$ cat src/rtl/am_ctrl_pkg.sv
// Shared encodings and defaults for the AM stream controller.
package am_ctrl_pkg;

    typedef enum logic [1:0] {
        ST_IDLE  = 2'd0,
        ST_PRIME = 2'd1,
        ST_RUN   = 2'd2,
        ST_DRAIN = 2'd3
    } state_t;

    localparam logic SRC_HOST = 1'b0;
    localparam logic SRC_TEST = 1'b1;

    localparam int DEFAULT_TIMEOUT = 100000;

    // Saturating increment for an up-to-32-bit counter value of the given width.
    function automatic logic [31:0] sat_inc(input logic [31:0] value, input int width);
        logic [31:0] max_v;
        max_v = (width >= 32) ? 32'hFFFF_FFFF : ((32'd1 << width) - 32'd1);
        if (value >= max_v) begin
            sat_inc = max_v;
        end else begin
            sat_inc = value + 32'd1;
        end
    endfunction

endpackage

$ cat src/rtl/am_prefetch_buf.sv
// Two-deep prefetch stage: buf_data_r holds the next word, out_r is what the modulator sees.
module am_prefetch_buf (
    input  logic       clk,
    input  logic       rst,
    input  logic       flush,
    input  logic       refill_en,
    input  logic       src_empty,
    input  logic [7:0] src_sample,
    input  logic       prime_load,
    input  logic       consume,
    output logic       pop,
    output logic [7:0] out_sample,
    output logic       buf_valid,
    output logic       out_loaded
);

    logic [7:0] out_r;
    logic [7:0] buf_data_r;
    logic       buf_valid_r;
    logic       out_loaded_r;
    logic       load_s;

    // Pop and move decisions; a pop needs an empty buffer, a move needs a full one.
    always_comb begin
        pop    = 1'b0;
        load_s = 1'b0;
        if (refill_en && !buf_valid_r && !src_empty) begin
            pop = 1'b1;
        end else begin
            pop = 1'b0;
        end
        if (buf_valid_r && ((prime_load && !out_loaded_r) || consume)) begin
            load_s = 1'b1;
        end else begin
            load_s = 1'b0;
        end
    end

    // Stage registers: capture on pop, shift buffer into output on load.
    always_ff @(posedge clk) begin
        if (rst || flush) begin
            out_r        <= 8'h00;
            buf_data_r   <= 8'h00;
            buf_valid_r  <= 1'b0;
            out_loaded_r <= 1'b0;
        end else if (pop) begin
            buf_data_r  <= src_sample;
            buf_valid_r <= 1'b1;
        end else if (load_s) begin
            out_r        <= buf_data_r;
            buf_valid_r  <= 1'b0;
            out_loaded_r <= 1'b1;
        end
    end

    assign out_sample = out_r;
    assign buf_valid  = buf_valid_r;
    assign out_loaded = out_loaded_r;

endmodule

$ cat src/rtl/am_stream_ctrl.sv
// Sequences the AM PWM modulator and feeds it from one of two FWFT sources,
// stopping only on symbol boundaries and auto-stopping on prolonged starvation.
module am_stream_ctrl
    import am_ctrl_pkg::*;
#(
    parameter int TIMEOUT   = DEFAULT_TIMEOUT,
    parameter int CNT_WIDTH = 16
) (
    input  logic                 clk,
    input  logic                 rst,
    input  logic                 start,
    input  logic                 stop,
    input  logic                 src_sel,
    input  logic [7:0]           s0_sample,
    input  logic                 s0_empty,
    output logic                 s0_read,
    input  logic [7:0]           s1_sample,
    input  logic                 s1_empty,
    output logic                 s1_read,
    output logic [7:0]           mod_sample,
    output logic                 mod_empty,
    input  logic                 mod_read,
    input  logic                 mod_symb_clk,
    output logic                 mod_enable,
    output logic                 mod_rst,
    output logic                 busy,
    output logic                 auto_stopped,
    output logic [CNT_WIDTH-1:0] underflow_cnt
);

    localparam int TW = $clog2(TIMEOUT + 1);
    localparam logic [TW-1:0] TIMER_LAST = TW'(TIMEOUT - 1);

    state_t               state_r;
    state_t               state_s;
    logic                 src_r;
    logic [TW-1:0]        starve_timer_r;
    logic [TW-1:0]        drain_timer_r;
    logic                 starved_prev_r;
    logic                 symb_prev_r;
    logic [CNT_WIDTH-1:0] underflow_cnt_r;
    logic                 auto_stopped_r;

    logic       sel_empty_s;
    logic [7:0] sel_sample_s;
    logic       refill_en_s;
    logic       pop_s;
    logic       buf_valid_s;
    logic       out_loaded_s;
    logic       starved_s;
    logic       starve_hit_s;
    logic       drain_hit_s;
    logic       toggle_s;
    logic       accept_start_s;

    // Source mux and per-cycle condition decode.
    always_comb begin
        sel_empty_s    = 1'b1;
        sel_sample_s   = 8'h00;
        if (src_r == SRC_TEST) begin
            sel_empty_s  = s1_empty;
            sel_sample_s = s1_sample;
        end else begin
            sel_empty_s  = s0_empty;
            sel_sample_s = s0_sample;
        end
        // A pop in the cycle that leaves PRIME/RUN would only be thrown away.
        refill_en_s    = ((state_r == ST_PRIME) || (state_r == ST_RUN)) && !stop && !rst;
        starved_s      = (state_r == ST_RUN) && !buf_valid_s && sel_empty_s;
        starve_hit_s   = starved_s && (starve_timer_r == TIMER_LAST);
        drain_hit_s    = (drain_timer_r == TIMER_LAST);
        toggle_s       = mod_symb_clk ^ symb_prev_r;
        accept_start_s = (state_r == ST_IDLE) && start && !stop;
    end

    am_prefetch_buf u_prefetch (
        .clk        (clk),
        .rst        (rst),
        .flush      (state_r == ST_IDLE),
        .refill_en  (refill_en_s),
        .src_empty  (sel_empty_s),
        .src_sample (sel_sample_s),
        .prime_load (state_r == ST_PRIME),
        .consume    ((state_r == ST_RUN) && mod_read),
        .pop        (pop_s),
        .out_sample (mod_sample),
        .buf_valid  (buf_valid_s),
        .out_loaded (out_loaded_s)
    );

    // Next-state logic.
    always_comb begin
        state_s = state_r;
        case (state_r)
            ST_IDLE: begin
                if (accept_start_s) begin
                    state_s = ST_PRIME;
                end else begin
                    state_s = ST_IDLE;
                end
            end
            ST_PRIME: begin
                if (stop) begin
                    state_s = ST_IDLE;
                end else if (out_loaded_s && buf_valid_s) begin
                    state_s = ST_RUN;
                end else begin
                    state_s = ST_PRIME;
                end
            end
            ST_RUN: begin
                if (stop || starve_hit_s) begin
                    state_s = ST_DRAIN;
                end else begin
                    state_s = ST_RUN;
                end
            end
            ST_DRAIN: begin
                if (toggle_s || drain_hit_s) begin
                    state_s = ST_IDLE;
                end else begin
                    state_s = ST_DRAIN;
                end
            end
            default: begin
                state_s = ST_IDLE;
            end
        endcase
    end

    // Output decode from registered state.
    always_comb begin
        mod_enable = 1'b0;
        mod_rst    = 1'b1;
        mod_empty  = 1'b1;
        case (state_r)
            ST_IDLE: begin
                mod_enable = 1'b0;
                mod_rst    = 1'b1;
                mod_empty  = 1'b1;
            end
            ST_PRIME: begin
                mod_enable = 1'b0;
                mod_rst    = 1'b0;
                mod_empty  = 1'b1;
            end
            ST_RUN: begin
                mod_enable = 1'b1;
                mod_rst    = 1'b0;
                mod_empty  = !buf_valid_s;
            end
            ST_DRAIN: begin
                mod_enable = 1'b1;
                mod_rst    = 1'b0;
                mod_empty  = 1'b1;
            end
            default: begin
                mod_enable = 1'b0;
                mod_rst    = 1'b1;
                mod_empty  = 1'b1;
            end
        endcase
    end

    // State register.
    always_ff @(posedge clk) begin
        if (rst) begin
            state_r <= ST_IDLE;
        end else begin
            state_r <= state_s;
        end
    end

    // Source latch and symbol-clock history.
    always_ff @(posedge clk) begin
        if (rst) begin
            src_r       <= SRC_HOST;
            symb_prev_r <= 1'b0;
        end else begin
            symb_prev_r <= mod_symb_clk;
            if (accept_start_s) begin
                src_r <= src_sel;
            end
        end
    end

    // Starvation and drain timers.
    always_ff @(posedge clk) begin
        if (rst) begin
            starve_timer_r <= '0;
            drain_timer_r  <= '0;
            starved_prev_r <= 1'b0;
        end else begin
            starved_prev_r <= starved_s;
            if (starved_s) begin
                starve_timer_r <= starve_timer_r + TW'(1);
            end else begin
                starve_timer_r <= '0;
            end
            if (state_r == ST_DRAIN) begin
                drain_timer_r <= drain_timer_r + TW'(1);
            end else begin
                drain_timer_r <= '0;
            end
        end
    end

    // Session statistics: underflow episodes and the auto-stop flag.
    always_ff @(posedge clk) begin
        if (rst) begin
            underflow_cnt_r <= '0;
            auto_stopped_r  <= 1'b0;
        end else if (accept_start_s) begin
            underflow_cnt_r <= '0;
            auto_stopped_r  <= 1'b0;
        end else begin
            if (starved_s && !starved_prev_r) begin
                underflow_cnt_r <= CNT_WIDTH'(sat_inc(32'(underflow_cnt_r), CNT_WIDTH));
            end
            if (starve_hit_s && !stop) begin
                auto_stopped_r <= 1'b1;
            end
        end
    end

    assign s0_read       = pop_s && (src_r == SRC_HOST);
    assign s1_read       = pop_s && (src_r == SRC_TEST);
    assign busy          = (state_r != ST_IDLE);
    assign auto_stopped  = auto_stopped_r;
    assign underflow_cnt = underflow_cnt_r;

endmodule

$ cat config.mk
export PLATFORM = ihp-sg13g2
export DESIGN_NAME = am_stream_ctrl
export DESIGN_NICKNAME = d
export VERILOG_FILES = /design/src/rtl/am_ctrl_pkg.sv /design/src/rtl/am_prefetch_buf.sv /design/src/rtl/am_stream_ctrl.sv
export SDC_FILE = /design/constraint.sdc
export NUM_CORES = 1
export LEC_CHECK = 0
export ABC_AREA = 1
export BUFFER_PORTS_ARGS = -buffer_cell sg13g2_buf_4
export CAP_MARGIN = 10
export CORE_ASPECT_RATIO = 0.9
export CORE_UTILIZATION = 50
export DETAILED_ROUTE_END_ITERATION = 10
export PLACE_DENSITY = 0.81
export SYNTH_ARGS = -nofsm -noshare
export SYNTH_HDL_FRONTEND = slang
export SYNTH_SLANG_ARGS = --single-unit
export TNS_END_PERCENT = 30
$ cat constraint.sdc
create_clock -name clk -period 2.5 [get_ports clk]
set_input_delay 0.125 -clock clk [delete_from_list [all_inputs] [get_ports clk]]
set_output_delay 0.125 -clock clk [all_outputs]
set_load 0.05 [all_outputs]
$ cat ihp-sg13g2_excerpts/config.mk
# From ihp-sg13g2/config.mk (excerpt)
# The design's config.mk overrides what is set with ?=.
export DONT_USE_CELLS += \
sg13g2_lgcp_1 \
sg13g2_sighold \
sg13g2_slgcp_1 \
sg13g2_dfrbp_2
export MIN_ROUTING_LAYER    ?= Metal2
export MAX_ROUTING_LAYER    ?= Metal5
$ cat ihp-sg13g2_excerpts/tech.lef
# From ihp-sg13g2/lef/sg13g2_tech.lef (excerpt)
LAYER Metal2
  TYPE ROUTING ;
  DIRECTION VERTICAL ;
  PITCH 0.48 ;
  WIDTH 0.20 ;
END Metal2
LAYER Metal3
  TYPE ROUTING ;
  DIRECTION HORIZONTAL ;
  PITCH 0.42 ;
  WIDTH 0.20 ;
END Metal3
LAYER Metal4
  TYPE ROUTING ;
  DIRECTION VERTICAL ;
  PITCH 0.48 ;
  WIDTH 0.20 ;
END Metal4
LAYER Metal5
  TYPE ROUTING ;
  DIRECTION HORIZONTAL ;
  PITCH 0.42 ;
  WIDTH 0.20 ;
END Metal5
# From ihp-sg13g2/lef/sg13g2_stdcell.lef (excerpt)
SITE CoreSite
  CLASS CORE ;
  SIZE 0.48 BY 3.78 ;
END CoreSite
$ cat ihp-sg13g2_excerpts/setRC.tcl
# From ihp-sg13g2/setRC.tcl (excerpt)
# Resistance in kohm and capacitance in pF, per um of wire. Final timing uses extracted values instead.
set_layer_rc -layer Metal2 -resistance 2.53519E-03 -capacitance 1.69121E-04
set_layer_rc -layer Metal3 -resistance 1.54329E-03 -capacitance 1.82832E-04
set_layer_rc -layer Metal4 -resistance 6.31424E-04 -capacitance 1.66454E-04
set_layer_rc -layer Metal5 -resistance 6.84051E-04 -capacitance 8.57431E-05
set_wire_rc -signal -resistance 2.07259E-03 -capacitance 1.73072E-04
set_wire_rc -clock -resistance 2.48603E-03 -capacitance 1.44812E-04
$ cat ihp-sg13g2_excerpts/cells.lib
/* Parts of the Liberty data used for synthesis and timing (excerpt, values as in the source).
   Cells: for some kinds of gate, the type with the most instances after synthesis of run 1. Some
   cells of the worst setup path after layout of run 1 are included. Some of that path's arcs have
   their delay table, with only the index points near the path's slews and loads. The other tables
   are samples, cut to their first index points. Other cells, attributes and tables are omitted. */
/* ihp-sg13g2/lib/sg13g2_stdcell_typ_1p20V_25C.lib */
library (sg13g2_stdcell_typ_1p20V_25C) {
  delay_model : table_lookup;
  capacitive_load_unit (1,pf);
  leakage_power_unit : "1pW";
  time_unit : "1ns";
  voltage_unit : "1V";
  nom_temperature : 25;
  nom_voltage : 1.2;
  operating_conditions (sg13g2_stdcell_typ_1p20V_25C) {
    process : 1;
    temperature : 25;
    voltage : 1.2;
  }
  power_lut_template (POWER_7x7ds1) {
    variable_1 : input_transition_time;
    variable_2 : total_output_net_capacitance;
  }
  lu_table_template (TIMING_DELAY_7x7ds1) {
    variable_1 : input_net_transition;
    variable_2 : total_output_net_capacitance;
  }
  power_lut_template (passive_POWER_7x1ds1) {
    variable_1 : input_transition_time;
  }
  cell (sg13g2_a21oi_1) {
    area : 9.072;
    cell_leakage_power : 114.477;
    pin (Y) {
      direction : "output";
      function : "!((A1*A2)+B1)";
      timing () {
        related_pin : "A1";
        timing_sense : negative_unate;
        timing_type : combinational;
        cell_fall (TIMING_DELAY_7x7ds1) {
          index_1 ("0.0186, 0.0966");
          index_2 ("0.001, 0.0234");
          values ( \
            "0.0394872, 0.134277", \
            "0.0686326, 0.176287" \
          );
        }
      }
      internal_power () {
        related_pin : "B1";
        rise_power (POWER_7x7ds1) {
          index_1 ("0.0186, 0.0966");
          index_2 ("0.001, 0.0234");
          values ( \
            "0.00220478, 0.00264468", \
            "0.00214634, 0.00240001" \
          );
        }
      }
    }
    pin (A1) {
      direction : "input";
      capacitance : 0.00301392;
    }
    pin (A2) {
      direction : "input";
      capacitance : 0.00304949;
    }
    pin (B1) {
      direction : "input";
      capacitance : 0.00287829;
    }
  }
  cell (sg13g2_dfrbpq_1) {
    area : 48.9888;
    cell_leakage_power : 510.516;
    pin (Q) {
      direction : "output";
      function : "IQ";
      timing () {
        related_pin : "CLK";
        timing_sense : non_unate;
        timing_type : rising_edge;
        cell_rise (TIMING_DELAY_7x7ds1) {
          index_1 ("0.0186, 0.0966");
          index_2 ("0.001, 0.0234, 0.039");
          values ( \
            "0.156312, 0.221556, 0.264872", \
            "0.193883, 0.259702, 0.303134" \
          );
        }
      }
    }
    pin (CLK) {
      direction : "input";
      capacitance : 0.00276968;
      internal_power () {
        rise_power (passive_POWER_7x1ds1) {
          index_1 ("0.0186, 0.0966, 0.174");
          values ( \
            "0.0110468, 0.0106605, 0.0106869" \
          );
        }
      }
    }
    pin (D) {
      direction : "input";
      capacitance : 0.00141962;
    }
    pin (RESET_B) {
      direction : "input";
      capacitance : 0.00508666;
    }
    ff (IQ,IQN) {
      clear : "RESET_B'";
      clocked_on : "CLK";
      next_state : "D";
    }
  }
  cell (sg13g2_inv_1) {
    area : 5.4432;
    cell_leakage_power : 63.0032;
    pin (Y) {
      direction : "output";
      function : "!(A)";
      timing () {
        related_pin : "A";
        timing_sense : negative_unate;
        timing_type : combinational;
        cell_fall (TIMING_DELAY_7x7ds1) {
          index_1 ("0.0186, 0.0966, 0.174");
          index_2 ("0.001, 0.0234, 0.039");
          values ( \
            "0.0198838, 0.0721482, 0.106608", \
            "0.0396842, 0.11785, 0.155482", \
            "0.0504068, 0.151895, 0.196172" \
          );
        }
      }
    }
    pin (A) {
      direction : "input";
      capacitance : 0.00286745;
    }
  }
  cell (sg13g2_nand2_1) {
    area : 7.2576;
    cell_leakage_power : 81.2456;
    pin (Y) {
      direction : "output";
      function : "!(A*B)";
      timing () {
        related_pin : "B";
        timing_sense : negative_unate;
        timing_type : combinational;
        cell_rise (TIMING_DELAY_7x7ds1) {
          index_1 ("0.0186, 0.0966, 0.174, 0.3294");
          index_2 ("0.001, 0.0234");
          values ( \
            "0.0264791, 0.090237", \
            "0.0522366, 0.133473", \
            "0.0659379, 0.1681", \
            "0.0840519, 0.222351" \
          );
        }
      }
    }
    pin (A) {
      direction : "input";
      capacitance : 0.00288593;
    }
    pin (B) {
      direction : "input";
      capacitance : 0.00297812;
    }
  }
  cell (sg13g2_nor2_1) {
    area : 7.2576;
    cell_leakage_power : 82.9235;
    pin (Y) {
      direction : "output";
      function : "!(A+B)";
      timing () {
        related_pin : "B";
        timing_sense : negative_unate;
        timing_type : combinational;
        cell_rise (TIMING_DELAY_7x7ds1) {
          index_1 ("0.0186, 0.0966");
          index_2 ("0.001, 0.0234");
          values ( \
            "0.0354437, 0.167884", \
            "0.0583183, 0.203188" \
          );
        }
      }
    }
    pin (A) {
      direction : "input";
      capacitance : 0.00304068;
    }
    pin (B) {
      direction : "input";
      capacitance : 0.00291906;
    }
  }
}
=== Cells and area after synthesis of run 1, for the excerpt's cell types ===
{| class="wikitable"
|+ Instances and area
! library cell !! count !! area (µm²)
|-
| dfrbpq_1 || 74 || 3625.2
|-
| inv_1 || 69 || 375.6
|-
| nor2_1 || 54 || 391.9
|-
| a21oi_1 || 51 || 462.7
|-
| nand2_1 || 29 || 210.5
|-
| other types (19) || 137 || 1380.8
|-
| total || 414 || 6446.6
|}

=== Slew, load and delay along the final worst setup path of run 1 ===
Loads are pin plus wire capacitance. Wire resistance can move a delay away from a plain table lookup.

* Path kind: flip-flop to flip-flop
* Clock arrival at the launching flip-flop: 0.3295 ns

{| class="wikitable"
|+ Arcs
! library cell !! arc !! transitions !! input wire delay (ns) !! input slew (ns) !! fanout !! load (pF) !! cell delay (ns)
|-
| dfrbpq_1 || CLK->Q || rise->rise || 0.0000 || 0.0323 || 4 || 0.0181 || 0.2127
|-
| inv_1 || A->Y || rise->fall || 0.0000 || 0.0811 || 3 || 0.0158 || 0.0840
|-
| nor2_2 || B->Y || fall->rise || 0.0002 || 0.0668 || 4 || 0.0164 || 0.0965
|-
| inv_1 || A->Y || rise->fall || 0.0001 || 0.0888 || 2 || 0.0069 || 0.0577
|-
| nor2_1 || B->Y || fall->rise || 0.0000 || 0.0393 || 1 || 0.0033 || 0.0553
|-
| and2_1 || A->X || rise->rise || 0.0000 || 0.0523 || 3 || 0.0197 || 0.1378
|-
| nand2_1 || A->Y || rise->fall || 0.0002 || 0.0905 || 3 || 0.0173 || 0.1321
|-
| nor3_2 || B->Y || fall->rise || 0.0002 || 0.1169 || 3 || 0.0150 || 0.1577
|-
| nand3_1 || A->Y || rise->fall || 0.0002 || 0.1354 || 3 || 0.0167 || 0.1873
|-
| nor3_2 || C->Y || fall->rise || 0.0001 || 0.1690 || 4 || 0.0192 || 0.1734
|-
| nand3_1 || A->Y || rise->fall || 0.0002 || 0.1652 || 2 || 0.0071 || 0.1289
|-
| nand2_1 || B->Y || fall->rise || 0.0000 || 0.1050 || 1 || 0.0051 || 0.0691
|-
| a21oi_1 || A1->Y || rise->fall || 0.0001 || 0.0495 || 1 || 0.0022 || 0.0562
|}

* Data arrival time: 1.8795 ns
* Required time: 2.7100 ns
* Slack: 0.8305 ns

==> results of run 1 <==
-- registers in the layout (all words and copies together) (netlist names), 2 cells and up --
name and count:
state_r 2, u_prefetch.buf_data_r 8, drain_timer_r 17, underflow_cnt 16
starve_timer_r 17, u_prefetch.out_sample 8
-- power breakdown --
group,switching (mW),internal [mW]
clock network,0.308,0.489
registers,0.00199,1.60
logic,0.0406,0.0319
total,0.350,2.12
-- cells in the final DEF, fill, tap and decap left out --
cell type      Yosys  final
dlygate4sd3_1      0      4
nor4_1             2      2
nor2b_2            1      1
nor3_2             8      8
buf_1              8     14
nand2_1           29     29
nand2_2            1      1
a21oi_1           51     51
and2_1             5      5
a21o_1             1      1
nor3_1            28     28
nor2b_1           14     14
o21ai_1           27     27
nand4_1           14     14
nor2_2             2      2
nor2_1            54     54
nand2b_1           4      4
tiehi              1     74
inv_1             69     75
dfrbpq_1          74     74
xor2_1             2      2
xnor2_1            7      7
nand3_1           10     10
nand2b_2           1      1
buf_8              0     16
buf_4              0     56
-- layer usage --
| metal | vias to the layer above | share of wire, % | wire, um | track usage (%) |
|---|---|---|---|---|
| Metal4 | 2 | 2.9 | 312 | 0 |
| Metal3 | 57 | 39 | 4160 | 9.79 |
| Metal5 | - | 0.038 | 4 | 0 |
| Metal2 | 1288 | 58 | 6110 | 19.7 |
| Metal1 | 1648 | - | - | - |
-- through the flow --
stage / hold slack [ns] / std cells / setup WS, ns
floorplan: 0.178 / 487 / 0.781
global placement: 0.256 / 547 / 0.898
detailed placement: 0.265 / 547 / 0.846
CTS: 0.0110 / 574 / 0.830
global route: 0.00458 / 574 / 0.581
finish: 0.0269 / 574 / 0.831
-- worst paths after layout --
kind         slack (ns)                  endpoint  depth (start not counted)
max                0.83         underflow_cnt[13]                         12
min                0.03  u_prefetch.buf_data_r[1]                          3
max reg2reg        0.83         underflow_cnt[13]                         12
min reg2reg        0.27         starve_timer_r[0]                          1
-- cells in the mapped netlist, drive strengths merged --
cell type,number,area (um^2)
xor2,2,29.0
nor2b,15,140
nand2,30,221
nand4,14,152
a21oi,51,463
tiehi,1,7.26
nand2b,5,50.8
o21ai,27,245
nor3,36,385
inv,69,376
nor2,56,414
buf,9,67.1
and2,5,45.4
xnor2,7,102
nand3,10,90.7
a21o,1,12.7
nor4,2,21.8
dfrbpq,74,3630
-- logic make-up after synthesis --
logic type	count (synthesis)	share of synthesized area [%]
other cells	1	0.113
flops	74	56.2
xor+xnor	9	2.03
compound gates	79	11.2
simple gates	173	23.6
buf+inv	78	6.87
-- worst max-delay path, cell delays in order, from the launching register on --
cell and delay (ns):
dfrbpq_1 0.21, inv_1 0.08, nor2_2 0.10, inv_1 0.06, nor2_1 0.06, and2_1 0.14
nand2_1 0.13, nor3_2 0.16, nand3_1 0.19, nor3_2 0.17, nand3_1 0.13, nand2_1 0.07
a21oi_1 0.06
-- layout make-up --
type,instances,area (um^2),share of cell area [%]
Clock buffer,17,392,4.72
Clock inverter,6,32.7,0.394
Inverter,69,376,4.53
Multi-Input combinational cell,261,2370,28.6
Sequential cell,74,3630,43.7
Tie cell,74,537,6.47
Timing Repair Buffer,73,965,11.6
==> metrics.sh, run 1 <==
MAX-SLEW-MARGIN-REL_PCT=89.8
MAX_FREQ_MHz=599
WORSTHOLDSTART='s1_sample[1]'
SETUP.WORST_PATH.CLASS='reg -> reg'
PEAK_SUPPLY_DROP_mV=5.58
SYNTHDISTINCTLIBCELLS=24
NETLIST_AREA_MM2=0.00645
TRITONCTS='built'
MAXIMUM_NUMBER_OF_PINS_ON_ONE_NET_BEFORE_GLOBAL_ROUTE_REPAIR=17
REMAINING_NUMBER_OF_NETS_FLAGGED_BY_THE_ANTENNA_CHECK_AFTER_ROUTING=0
LEAKAGE_nW=315
GRT_SETUP_UNREPAIRED='false'
DETAIL_ROUTE.WIRELENGTH_UM=10600
DRV_FANOUT=1
POST-CTS-SETUP-BUFFERS=0
SETUP-TNS-FINAL_NS=0
FILLERINSTANCES=622
FINAL.SETUP_SKEW_NS=0.00389
GLOBAL_ROUTE_WIRE_LENGTH_BEFORE_REPAIR_UM=17700
CORE_AREA_MM2=0.0126
SYNTHCELLS=414
IO_BUFFERS=55
LAYOUT_WORST_PATH_CYCLE_SHARE_PCT=66.8
POWER.DENSITY_mW_PER_MM2=298
REPORT.FINAL.HOLD_VIOL_COUNT=0
ROOT_BUFFER_MASTER='buf_4'
MAXCAPVIOLCOUNT=0
CLOCK_SINKS=74
NUMBER_OF_NETS_IN_THE_LAYOUT=595
DRC_ERRORS=0
WORST_SETUP_PATH_END_KIND='flop'
FINAL_DESIGN_AREA_NO_FILL_MM2=0.00830
SYNTH_AREA_PER_CELL_UM2=15.6
POSTSYNTHREGISTERBITS=74
LAYOUT-DRIVE-GT1-SHARE_PCT=14.8
GRT_PASS1_VIAS=3061
DESIGN.PORTCOUNT=56
TOTALPOWERFINAL_mW=2.48
POST_CTS.RESIZED_INSTANCES=0
CLK_LATENCY_NS=0.33
DIE_HEIGHT_UM=143
DETAILROUTE.VIA_COUNT=2995
STATUS='complete, but fails checks'
FIRST_ITER_VIOLATIONS=168
POST_CTS_HOLD_BUFFER_COUNT=4
DRTPASS1ITERATIONS=4
WORST_SLEW_PIN_SLEW_NS=0.256
DESIGN.DIE.AREA_MM2=0.0221
DIE_WIDTH_UM=155
FP-ROW-COUNT=28
FIN_UTIL_PCT=65.9
GRT_OVERFLOW=0
ARRIVAL_NS=1.88
POSTPLACECELLAREA_MM2=0.00781
R2R_START='state_r[1]'
CTS_BUFFERS=17
H_TREE_LEVELS=4
SETUP_VIOL=0
FINALWEIGHTEDCONGESTION=0.436
GLOBALROUTETOTALUTIL_PCT=7.05
FAILED_CHECKS='fanout limit'
CRIT_PATH_START_KIND='flop'
INITIAL_UTILIZATION_PCT=51.2
YS_SEQ_AREA_SHARE_PCT=56.2
CRIT_START='state_r[1]'
TIMING.CRITICAL_PATH.REQUIRED_NS=2.71
WELL_TAP_COUNT=0
ROUTED_VIA_DENSITY=5.22
CTS.PATH.MAX_BUFFERS=2
CLASS_OF_THE_TIGHTEST_HOLD_OR_REMOVAL_CHECK='in -> reg'
DETAIL_ROUTE.WL_PER_CELL_UM=18.4
SYNTH_TO_FINAL_AREA_CHANGE_PCT=28.7
DPL.HPWL_UM=8380
REPORT.FINAL.SLEW_VIOL_COUNT=0
YOSYSWARNINGS=1
WORST_PATH_MAX_FANOUT=4
ANTENNA_VIOLATIONS_BEFORE_REPAIR=0
ANTENNA_CELLS=0
PATH_CLK_SLEW_NS=0.03
FIN_CRIT_NS=1.67
Note: power is estimated with default switching activity, not from simulation.
==> run 2, diff against run 1 <==
clock period = 1.58 ns   (was 2.5 ns; I/O delays follow)
==> run 2 against run 1 <==
The flow still finishes with violations (fanout limit); die area unchanged; maximum frequency increased by 8.7%; sequential cell count unchanged; hold slack got worse by 0.010 ns; register-to-register slack got worse by 0.79 ns; worst setup slack got worse by 0.79 ns.
==> metrics.sh, run 2 (synthesis gave the netlist of run 1 again) <==
STATUS='complete, but fails checks'
FAILED_CHECKS='fanout limit'
POWER.DENSITY_mW_PER_MM2=454  # +52%
WORST_SLEW_PIN_SLEW_NS=0.206  # -0.0493 ns
SW_FRAC_OF_TOTAL_PCT=14.3  # +0.13 points
REG2REG_DEPTH=9  # -3
GRT_PASS1_VIAS=3048  # -0.42%
DRV_FANOUT=1  # unchanged
TOTALPOWERFINAL_mW=3.94  # +59%
MOST_COMMON_LIBRARY_CELL_IN_THE_LAYOUT_IGNORING_FILL_AND_TAPS='tiehi'
ARRIVAL_NS=1.74  # -0.14 ns
FINAL.SETUP_SKEW_NS=0.00301  # -0.000875 ns
POWER_FRAC_CLOCK_PCT=32.1  # about the same
MAXIMUM_NUMBER_OF_PINS_ON_ONE_NET_BEFORE_GLOBAL_ROUTE_REPAIR=17  # unchanged
ANTENNA_CELLS=0  # unchanged
WORST_SETUP_PATH_END_KIND='flop'
DPL.HPWL_UM=8740  # +4.3%
SETUP-TNS-FINAL_NS=0  # unchanged
DRTPASS1ITERATIONS=4  # unchanged
LEAKAGE_nW=302  # -4.2%
LAYOUT_WORST_PATH_CYCLE_SHARE_PCT=97.2  # +30 points
DETAIL_ROUTE.WL_PER_CELL_UM=19.0  # +3.3%
WORST_PATH_MAX_FANOUT=3  # -1
ANTENNA_VIOLATIONS_BEFORE_REPAIR=0  # unchanged
CLASS_OF_THE_TIGHTEST_HOLD_OR_REMOVAL_CHECK='in -> reg'
ROUTED_VIA_DENSITY=5.15  # -1.2%
PRE_CTS_SLACK_NS=-0.0183  # -0.864 ns
MAX_FREQ_MHz=651  # +8.7%
LAYOUT-DRIVE-GT1-SHARE_PCT=16.4  # +1.6 points
DETAIL_ROUTE.WIRELENGTH_UM=11600  # +9.4%
DETAILROUTE.VIA_COUNT=3134  # +4.6%
HOLD_DEPTH=4  # +1
FIN_CRIT_NS=1.54  # -0.134 ns
CLOCK_SINKS=74  # unchanged
TOP_LIBRARY_CELLS_BY_USAGE_IN_THE_LAYOUT_FILL_AND_TAPS_ASIDE='tiehi (74), inv_1 (73), dfrbpq_1 (68)'
POWER_REPORT.INTERNAL_TOTAL_mW=3.38  # +59%
REPORT.FINAL.SLEW_VIOL_COUNT=0  # unchanged
SETUP_VIOL=0  # unchanged
PATH_CLK_SLEW_NS=0.03  # about the same
REPORT.FINAL.HOLD_VIOL_COUNT=0  # unchanged
WORSTHOLDSTART='s0_sample[7]'
COMBINATIONALPOWERSHARE_PCT=3.3  # +0.4 points
CTS.PATH.MAX_BUFFERS=2  # unchanged
SYNTH_TO_FINAL_AREA_CHANGE_PCT=34.4
WELL_TAP_COUNT=0  # unchanged
CTS_BUFFERS=17  # unchanged
MAXCAPVIOLCOUNT=0  # unchanged
R2R_START='underflow_cnt[3]'
POWER_FRAC_SEQ_PCT=64.6  # -0.3 points
H_TREE_LEVELS=4  # unchanged
FIRST_ITER_VIOLATIONS=174  # +3.6%
CRIT-REG2REG-CAPTURE='underflow_cnt[12]'
MAX-SLEW-MARGIN-REL_PCT=91.8  # +2.0 points
SETUP.WORST_PATH.CLASS='reg -> reg'
DESIGN.PORTCOUNT=56  # unchanged
REMAINING_NUMBER_OF_NETS_FLAGGED_BY_THE_ANTENNA_CHECK_AFTER_ROUTING=0  # unchanged
GRT_OVERFLOW=0  # unchanged
TIMING.CRITICAL_PATH.REQUIRED_NS=1.79  # -0.92 ns
FINALWEIGHTEDCONGESTION=0.438  # +0.64%
FP-ROW-COUNT=28  # unchanged
GRT_SETUP_UNREPAIRED='true'
DIE_WIDTH_UM=155  # unchanged
DIE_HEIGHT_UM=143  # unchanged
SETUP_WS_NS=0.0441  # -0.786 ns
ROOT_BUFFER_MASTER='buf_4'
DESIGN.DIE.AREA_MM2=0.0221  # unchanged
DRC_ERRORS=0  # unchanged
RRSETUPSLACK_NS=0.04  # -0.79 ns
NUMBER_OF_NETS_IN_THE_LAYOUT=629  # +5.7%
CORE_AREA_MM2=0.0126  # unchanged
GLOBAL_ROUTE_WIRE_LENGTH_BEFORE_REPAIR_UM=18300  # +3.5%
WORST_HOLD_SLACK_NS=0.0167  # -0.0102 ns
TRITONCTS='built'
IO_BUFFERS=55  # unchanged
SWITCHINGPOWER_mW=0.563  # +61%
CLK_LATENCY_NS=0.33  # about the same
PEAK_SUPPLY_DROP_mV=6.18  # +11%
INITIAL_UTILIZATION_PCT=51.2  # unchanged
TIMING.HOLD.WORST_ENDPOINT='u_prefetch.buf_data_r[7]'
GLOBALROUTETOTALUTIL_PCT=7.36  # +0.31 points
CRIT_PATH_START_KIND='flop'
==> run 2: cell count changes in the layout (fill, tap and decap cells not counted), sizes merged <==
cell,delta
buf,+25
dlygate4sd3,+9
==> run 2: layer usage <==
layer | GRT usage (%) | up-vias | wire length (um)
Metal1 | - | 1720 | -
Metal2 | 21.1 | 1368 | 7050
Metal3 | 9.81 | 44 | 4330
Metal4 | 0 | 2 | 191
Metal5 | 0 | - | 6
==> run 2: layout make-up <==
class,instances,area [um^2]
Inverter,69,379
Clock buffer,17,392
Clock inverter,6,32.7
Sequential cell,74,3640
Tie cell,74,537
Multi-Input combinational cell,261,2390
Timing Repair Buffer,107,1300
Fill cell,581,3930
==> run 2: per-stage QoR <==
stage               cells  util (%)  instance area (um^2)
floorplan             487         -                  6980
global placement      555      62.5                  7870
detailed placement    555      62.5                  7870
CTS                   590      67.4                  8490
global route          608      68.8                  8670
finish                608      68.8                  8670
==> run 2: repair_timing <==
item	in CTS	in global routing
pin swaps	1	12
setup buffers	1	16
hold endpoints to repair	11	2
gates cloned	0	0
endpoints found under the setup margin	2	13
hold buffers	11	2
gates resized for setup	0	11
==> run 2: worst max-delay path by stage <==
stage / startpoint / to / cells past startpoint
after floorplan: state_r[1] / underflow_cnt[13] / 12
after global placement: starve_timer_r[0] / starve_timer_r[16] / 9
after detailed placement: starve_timer_r[0] / starve_timer_r[16] / 9
after CTS: state_r[1] / underflow_cnt[13] / 12
after global routing: underflow_cnt[3] / underflow_cnt[12] / 9
final: underflow_cnt[3] / underflow_cnt[12] / 9
==> run 2: power groups by stage <==
| stage | clock [mW] | combinational [mW] | sequential [mW] |
|---|---|---|---|
| floorplan | 0 | 0.0565 | 2.57 |
| global placement | 0 | 0.103 | 2.57 |
| detailed placement | 0 | 0.105 | 2.57 |
| CTS | 1.29 | 0.122 | 2.54 |
| global route | 1.38 | 0.145 | 2.54 |
| finish | 1.26 | 0.132 | 2.54 |
==> run 2: worst max-delay path, stage by stage, from the launching register on <==
cell and delay, ns:
dfrbpq_2 0.20, nand4_1 0.16, nor2b_1 0.13, nand3_1 0.16, nor3_2 0.15, nand3_1 0.19, nor3_2 0.15, buf_2 0.12
xnor2_1 0.09, a21oi_1 0.07
==> run 3, diff against run 2 <==
CORE_MARGIN = 20   (was unset)
RECOVER_POWER = 25   (was unset)
==> run 3 against run 2 <==
The run still ends with fanout limit unresolved; power grew 0.30%; clock-buffer cell count is the same; highest routed layer is now Metal4; maximum frequency grew 1.3%; largest cell class unchanged; cell count grew 1.6%; largest power group unchanged; combinational power grew 9.8%; register-to-register slack gained 0.02 ns; clock power is essentially flat; sequential power is essentially flat.
==> metrics.sh, run 3 (synthesis gave the netlist of run 1 again) <==
STATUS='complete, but fails checks'
FAILED_CHECKS='fanout limit'
WORST_PATH_MAX_FANOUT=5  # +2
PRE_CTS_SLACK_NS=-0.0261  # -0.00779 ns
ROUTED_VIA_DENSITY=5.25  # +1.9%
GRT_SETUP_UNREPAIRED='false'
REMAINING_NUMBER_OF_NETS_FLAGGED_BY_THE_ANTENNA_CHECK_AFTER_ROUTING=0  # unchanged
ANTENNA_CELLS=0  # unchanged
TOTALPOWERFINAL_mW=3.95  # +0.30%
FIN_CRIT_NS=1.52  # -0.0191 ns
SETUP_WS_NS=0.0632  # +0.0191 ns
ROOT_BUFFER_MASTER='buf_4'
FIN_UTIL_PCT=70.5  # +1.8 points
REPORT.FINAL.SLEW_VIOL_COUNT=0  # unchanged
MAXCAPVIOLCOUNT=0  # unchanged
FILLERINSTANCES=566  # -2.6%
IO_BUFFERS=55  # unchanged
CRIT_PATH_START_KIND='flop'
LAYOUT-DRIVE-GT1-SHARE_PCT=10.8  # -5.6 points
POWER_FRAC_SEQ_PCT=64.3  # -0.3 points
CLOCK_SINKS=74  # unchanged
DETAILROUTE.VIA_COUNT=3247  # +3.6%
MAX_FREQ_MHz=659  # +1.3%
SETUP_VIOL=0  # unchanged
DRC_ERRORS=0  # unchanged
WELL_TAP_COUNT=0  # unchanged
SW_FRAC_OF_TOTAL_PCT=14.3  # -0.033 points
COMBINATIONALPOWERSHARE_PCT=3.7  # +0.4 points
DRTPASS1ITERATIONS=4  # unchanged
ARRIVAL_NS=1.73  # about the same
FINAL_DESIGN_AREA_NO_FILL_MM2=0.00861  # -0.69%
PEAK_SUPPLY_DROP_mV=5.37  # -13%
CORE_AREA_MM2=0.0122  # -3.2%
DPL.HPWL_UM=8930  # +2.2%
SETUP.WORST_PATH.CLASS='reg -> reg'
DIE_HEIGHT_UM=148  # +3.5%
DETAIL_ROUTE.WIRELENGTH_UM=12000  # +3.8%
FIRST_ITER_VIOLATIONS=182  # +4.6%
DESIGN.DIE.AREA_MM2=0.0236  # +6.8%
POWER.DENSITY_mW_PER_MM2=459  # +1.0%
PATH_CLK_SLEW_NS=0.03  # about the same
DETAIL_ROUTE.WL_PER_CELL_UM=19.4  # +2.1%
METAL3ROUTEDLENGTH_UM=4480  # +3.4%
GLOBAL_ROUTE_WIRE_LENGTH_BEFORE_REPAIR_UM=19300  # +5.2%
FINALWEIGHTEDCONGESTION=0.497  # +13%
MAXIMUM_NUMBER_OF_PINS_ON_ONE_NET_BEFORE_GLOBAL_ROUTE_REPAIR=17  # unchanged
DESIGN.PORTCOUNT=56  # unchanged
POWER_REPORT.INTERNAL_TOTAL_mW=3.39  # +0.34%
GRT_PASS1_VIAS=3172  # +4.1%
WL_METAL2_UM=7160  # +1.6%
GLOBALROUTETOTALUTIL_PCT=7.10  # -0.26 points
GRT_OVERFLOW=0  # unchanged
POWER_FRAC_CLOCK_PCT=32.0  # about the same
WORST_SETUP_PATH_END_KIND='flop'
WORST_SLEW_PIN_SLEW_NS=0.242  # +0.0351 ns
ANTENNA_VIOLATIONS_BEFORE_REPAIR=0  # unchanged
TOP_LIBRARY_CELLS_BY_USAGE_IN_THE_LAYOUT_FILL_AND_TAPS_ASIDE='inv_1 (74), dfrbpq_1 (74), tiehi (74)'
FP-ROW-COUNT=27  # -3.6%
SWITCHINGPOWER_mW=0.563  # about the same
TRITONCTS='built'
LAYOUTNONFILLERINSTCOUNT=618  # +1.6%
FINAL.SETUP_SKEW_NS=0.00654  # +0.00353 ns
LAYOUT_WORST_PATH_CYCLE_SHARE_PCT=96.0  # -1.2 points
LEAKAGE_nW=274  # -9.2%
DP.CELLS=558  # +0.54%
H_TREE_LEVELS=4  # unchanged
CTS_BUFFERS=17  # unchanged
DIE_WIDTH_UM=160  # +3.2%
TIMING.CRITICAL_PATH.REQUIRED_NS=1.80  # about the same
DRV_FANOUT=1  # unchanged
SETUP-TNS-FINAL_NS=0  # unchanged
CLASS_OF_THE_TIGHTEST_HOLD_OR_REMOVAL_CHECK='in -> reg'
MAX-SLEW-MARGIN-REL_PCT=90.4  # -1.4 points
METAL4ROUTEDLENGTH_UM=376  # +97%
CTS.PATH.MAX_BUFFERS=2  # unchanged
SYNTH_TO_FINAL_AREA_CHANGE_PCT=33.5
REPORT.FINAL.HOLD_VIOL_COUNT=0  # unchanged
POSTPLACECELLAREA_MM2=0.00790  # +0.28%
CLK_LATENCY_NS=0.33  # about the same
NUMBER_OF_NETS_IN_THE_LAYOUT=639  # +1.6%
WORST_HOLD_SLACK_NS=0.0200  # +0.00327 ns
INITIAL_UTILIZATION_PCT=52.8  # +1.7 points
[run 3: changes by cell type in the layout (fill, tap and decap cells not counted), moves of 2 or more]
cell           delta
buf_1            +29
buf_4            -24
dfrbpq_1          +6
dfrbpq_2          -6
dlygate4sd3_1     +6
buf_2             -2
[run 3: power groups by stage]
stage,Sequential (mW),Clock [mW],Combinational (mW)
after floorplan,2.57,0,0.0565
after global placement,2.57,0,0.103
after detailed placement,2.57,0,0.105
after CTS,2.54,1.29,0.135
after global routing,2.54,1.37,0.161
final,2.54,1.26,0.145
[run 3: path summary, 6_finish.rpt]
kind / from / endpoint / slack [ns] / cells after the start
setup / recovery: state_r[0] / src_r / 0.06 / 6
setup reg to reg: state_r[0] / src_r / 0.06 / 6
hold reg to reg: starve_timer_r[0] / starve_timer_r[0] / 0.28 / 1
hold / removal: s0_sample[2] / u_prefetch.buf_data_r[2] / 0.02 / 4
[run 3: final cells by class]
type	instances	area [um^2]	area share, %
Sequential cell	74	3630	42.1
Clock inverter	6	32.7	0.380
Multi-Input combinational cell	261	2390	27.7
Timing Repair Buffer	117	1250	14.6
Inverter	69	377	4.39
Tie cell	74	537	6.24
Clock buffer	17	392	4.55
[run 3: timing repair]
| action | in CTS | in global routing |
|---|---|---|
| pin swaps | 3 | 9 |
| cloned | 0 | 0 |
| hold buffers | 17 | 2 |
| resized for setup | 0 | 4 |
| setup buffers | 2 | 16 |
| hold endpoints to repair | 11 | 2 |
| endpoints found under the setup margin | 2 | 11 |
[run 3: metal layers]
metal / GRT usage, % / up-vias / part of all wire, %
Metal5: 0 / - / 0
Metal4: 0.0974 / 0 / 3.1
Metal3: 9.44 / 84 / 37
Metal2: 20.3 / 1423 / 60
Metal1: - / 1740 / -
[run 3: worst max-delay path, stage by stage, from the launching register on]
cell and delay [ns]:
dfrbpq_1 0.22, nor2_2 0.13, nand3_1 0.14, o21ai_1 0.10, dlygate4sd3_1 0.39, a21oi_1 0.04, dlygate4sd3_1 0.39
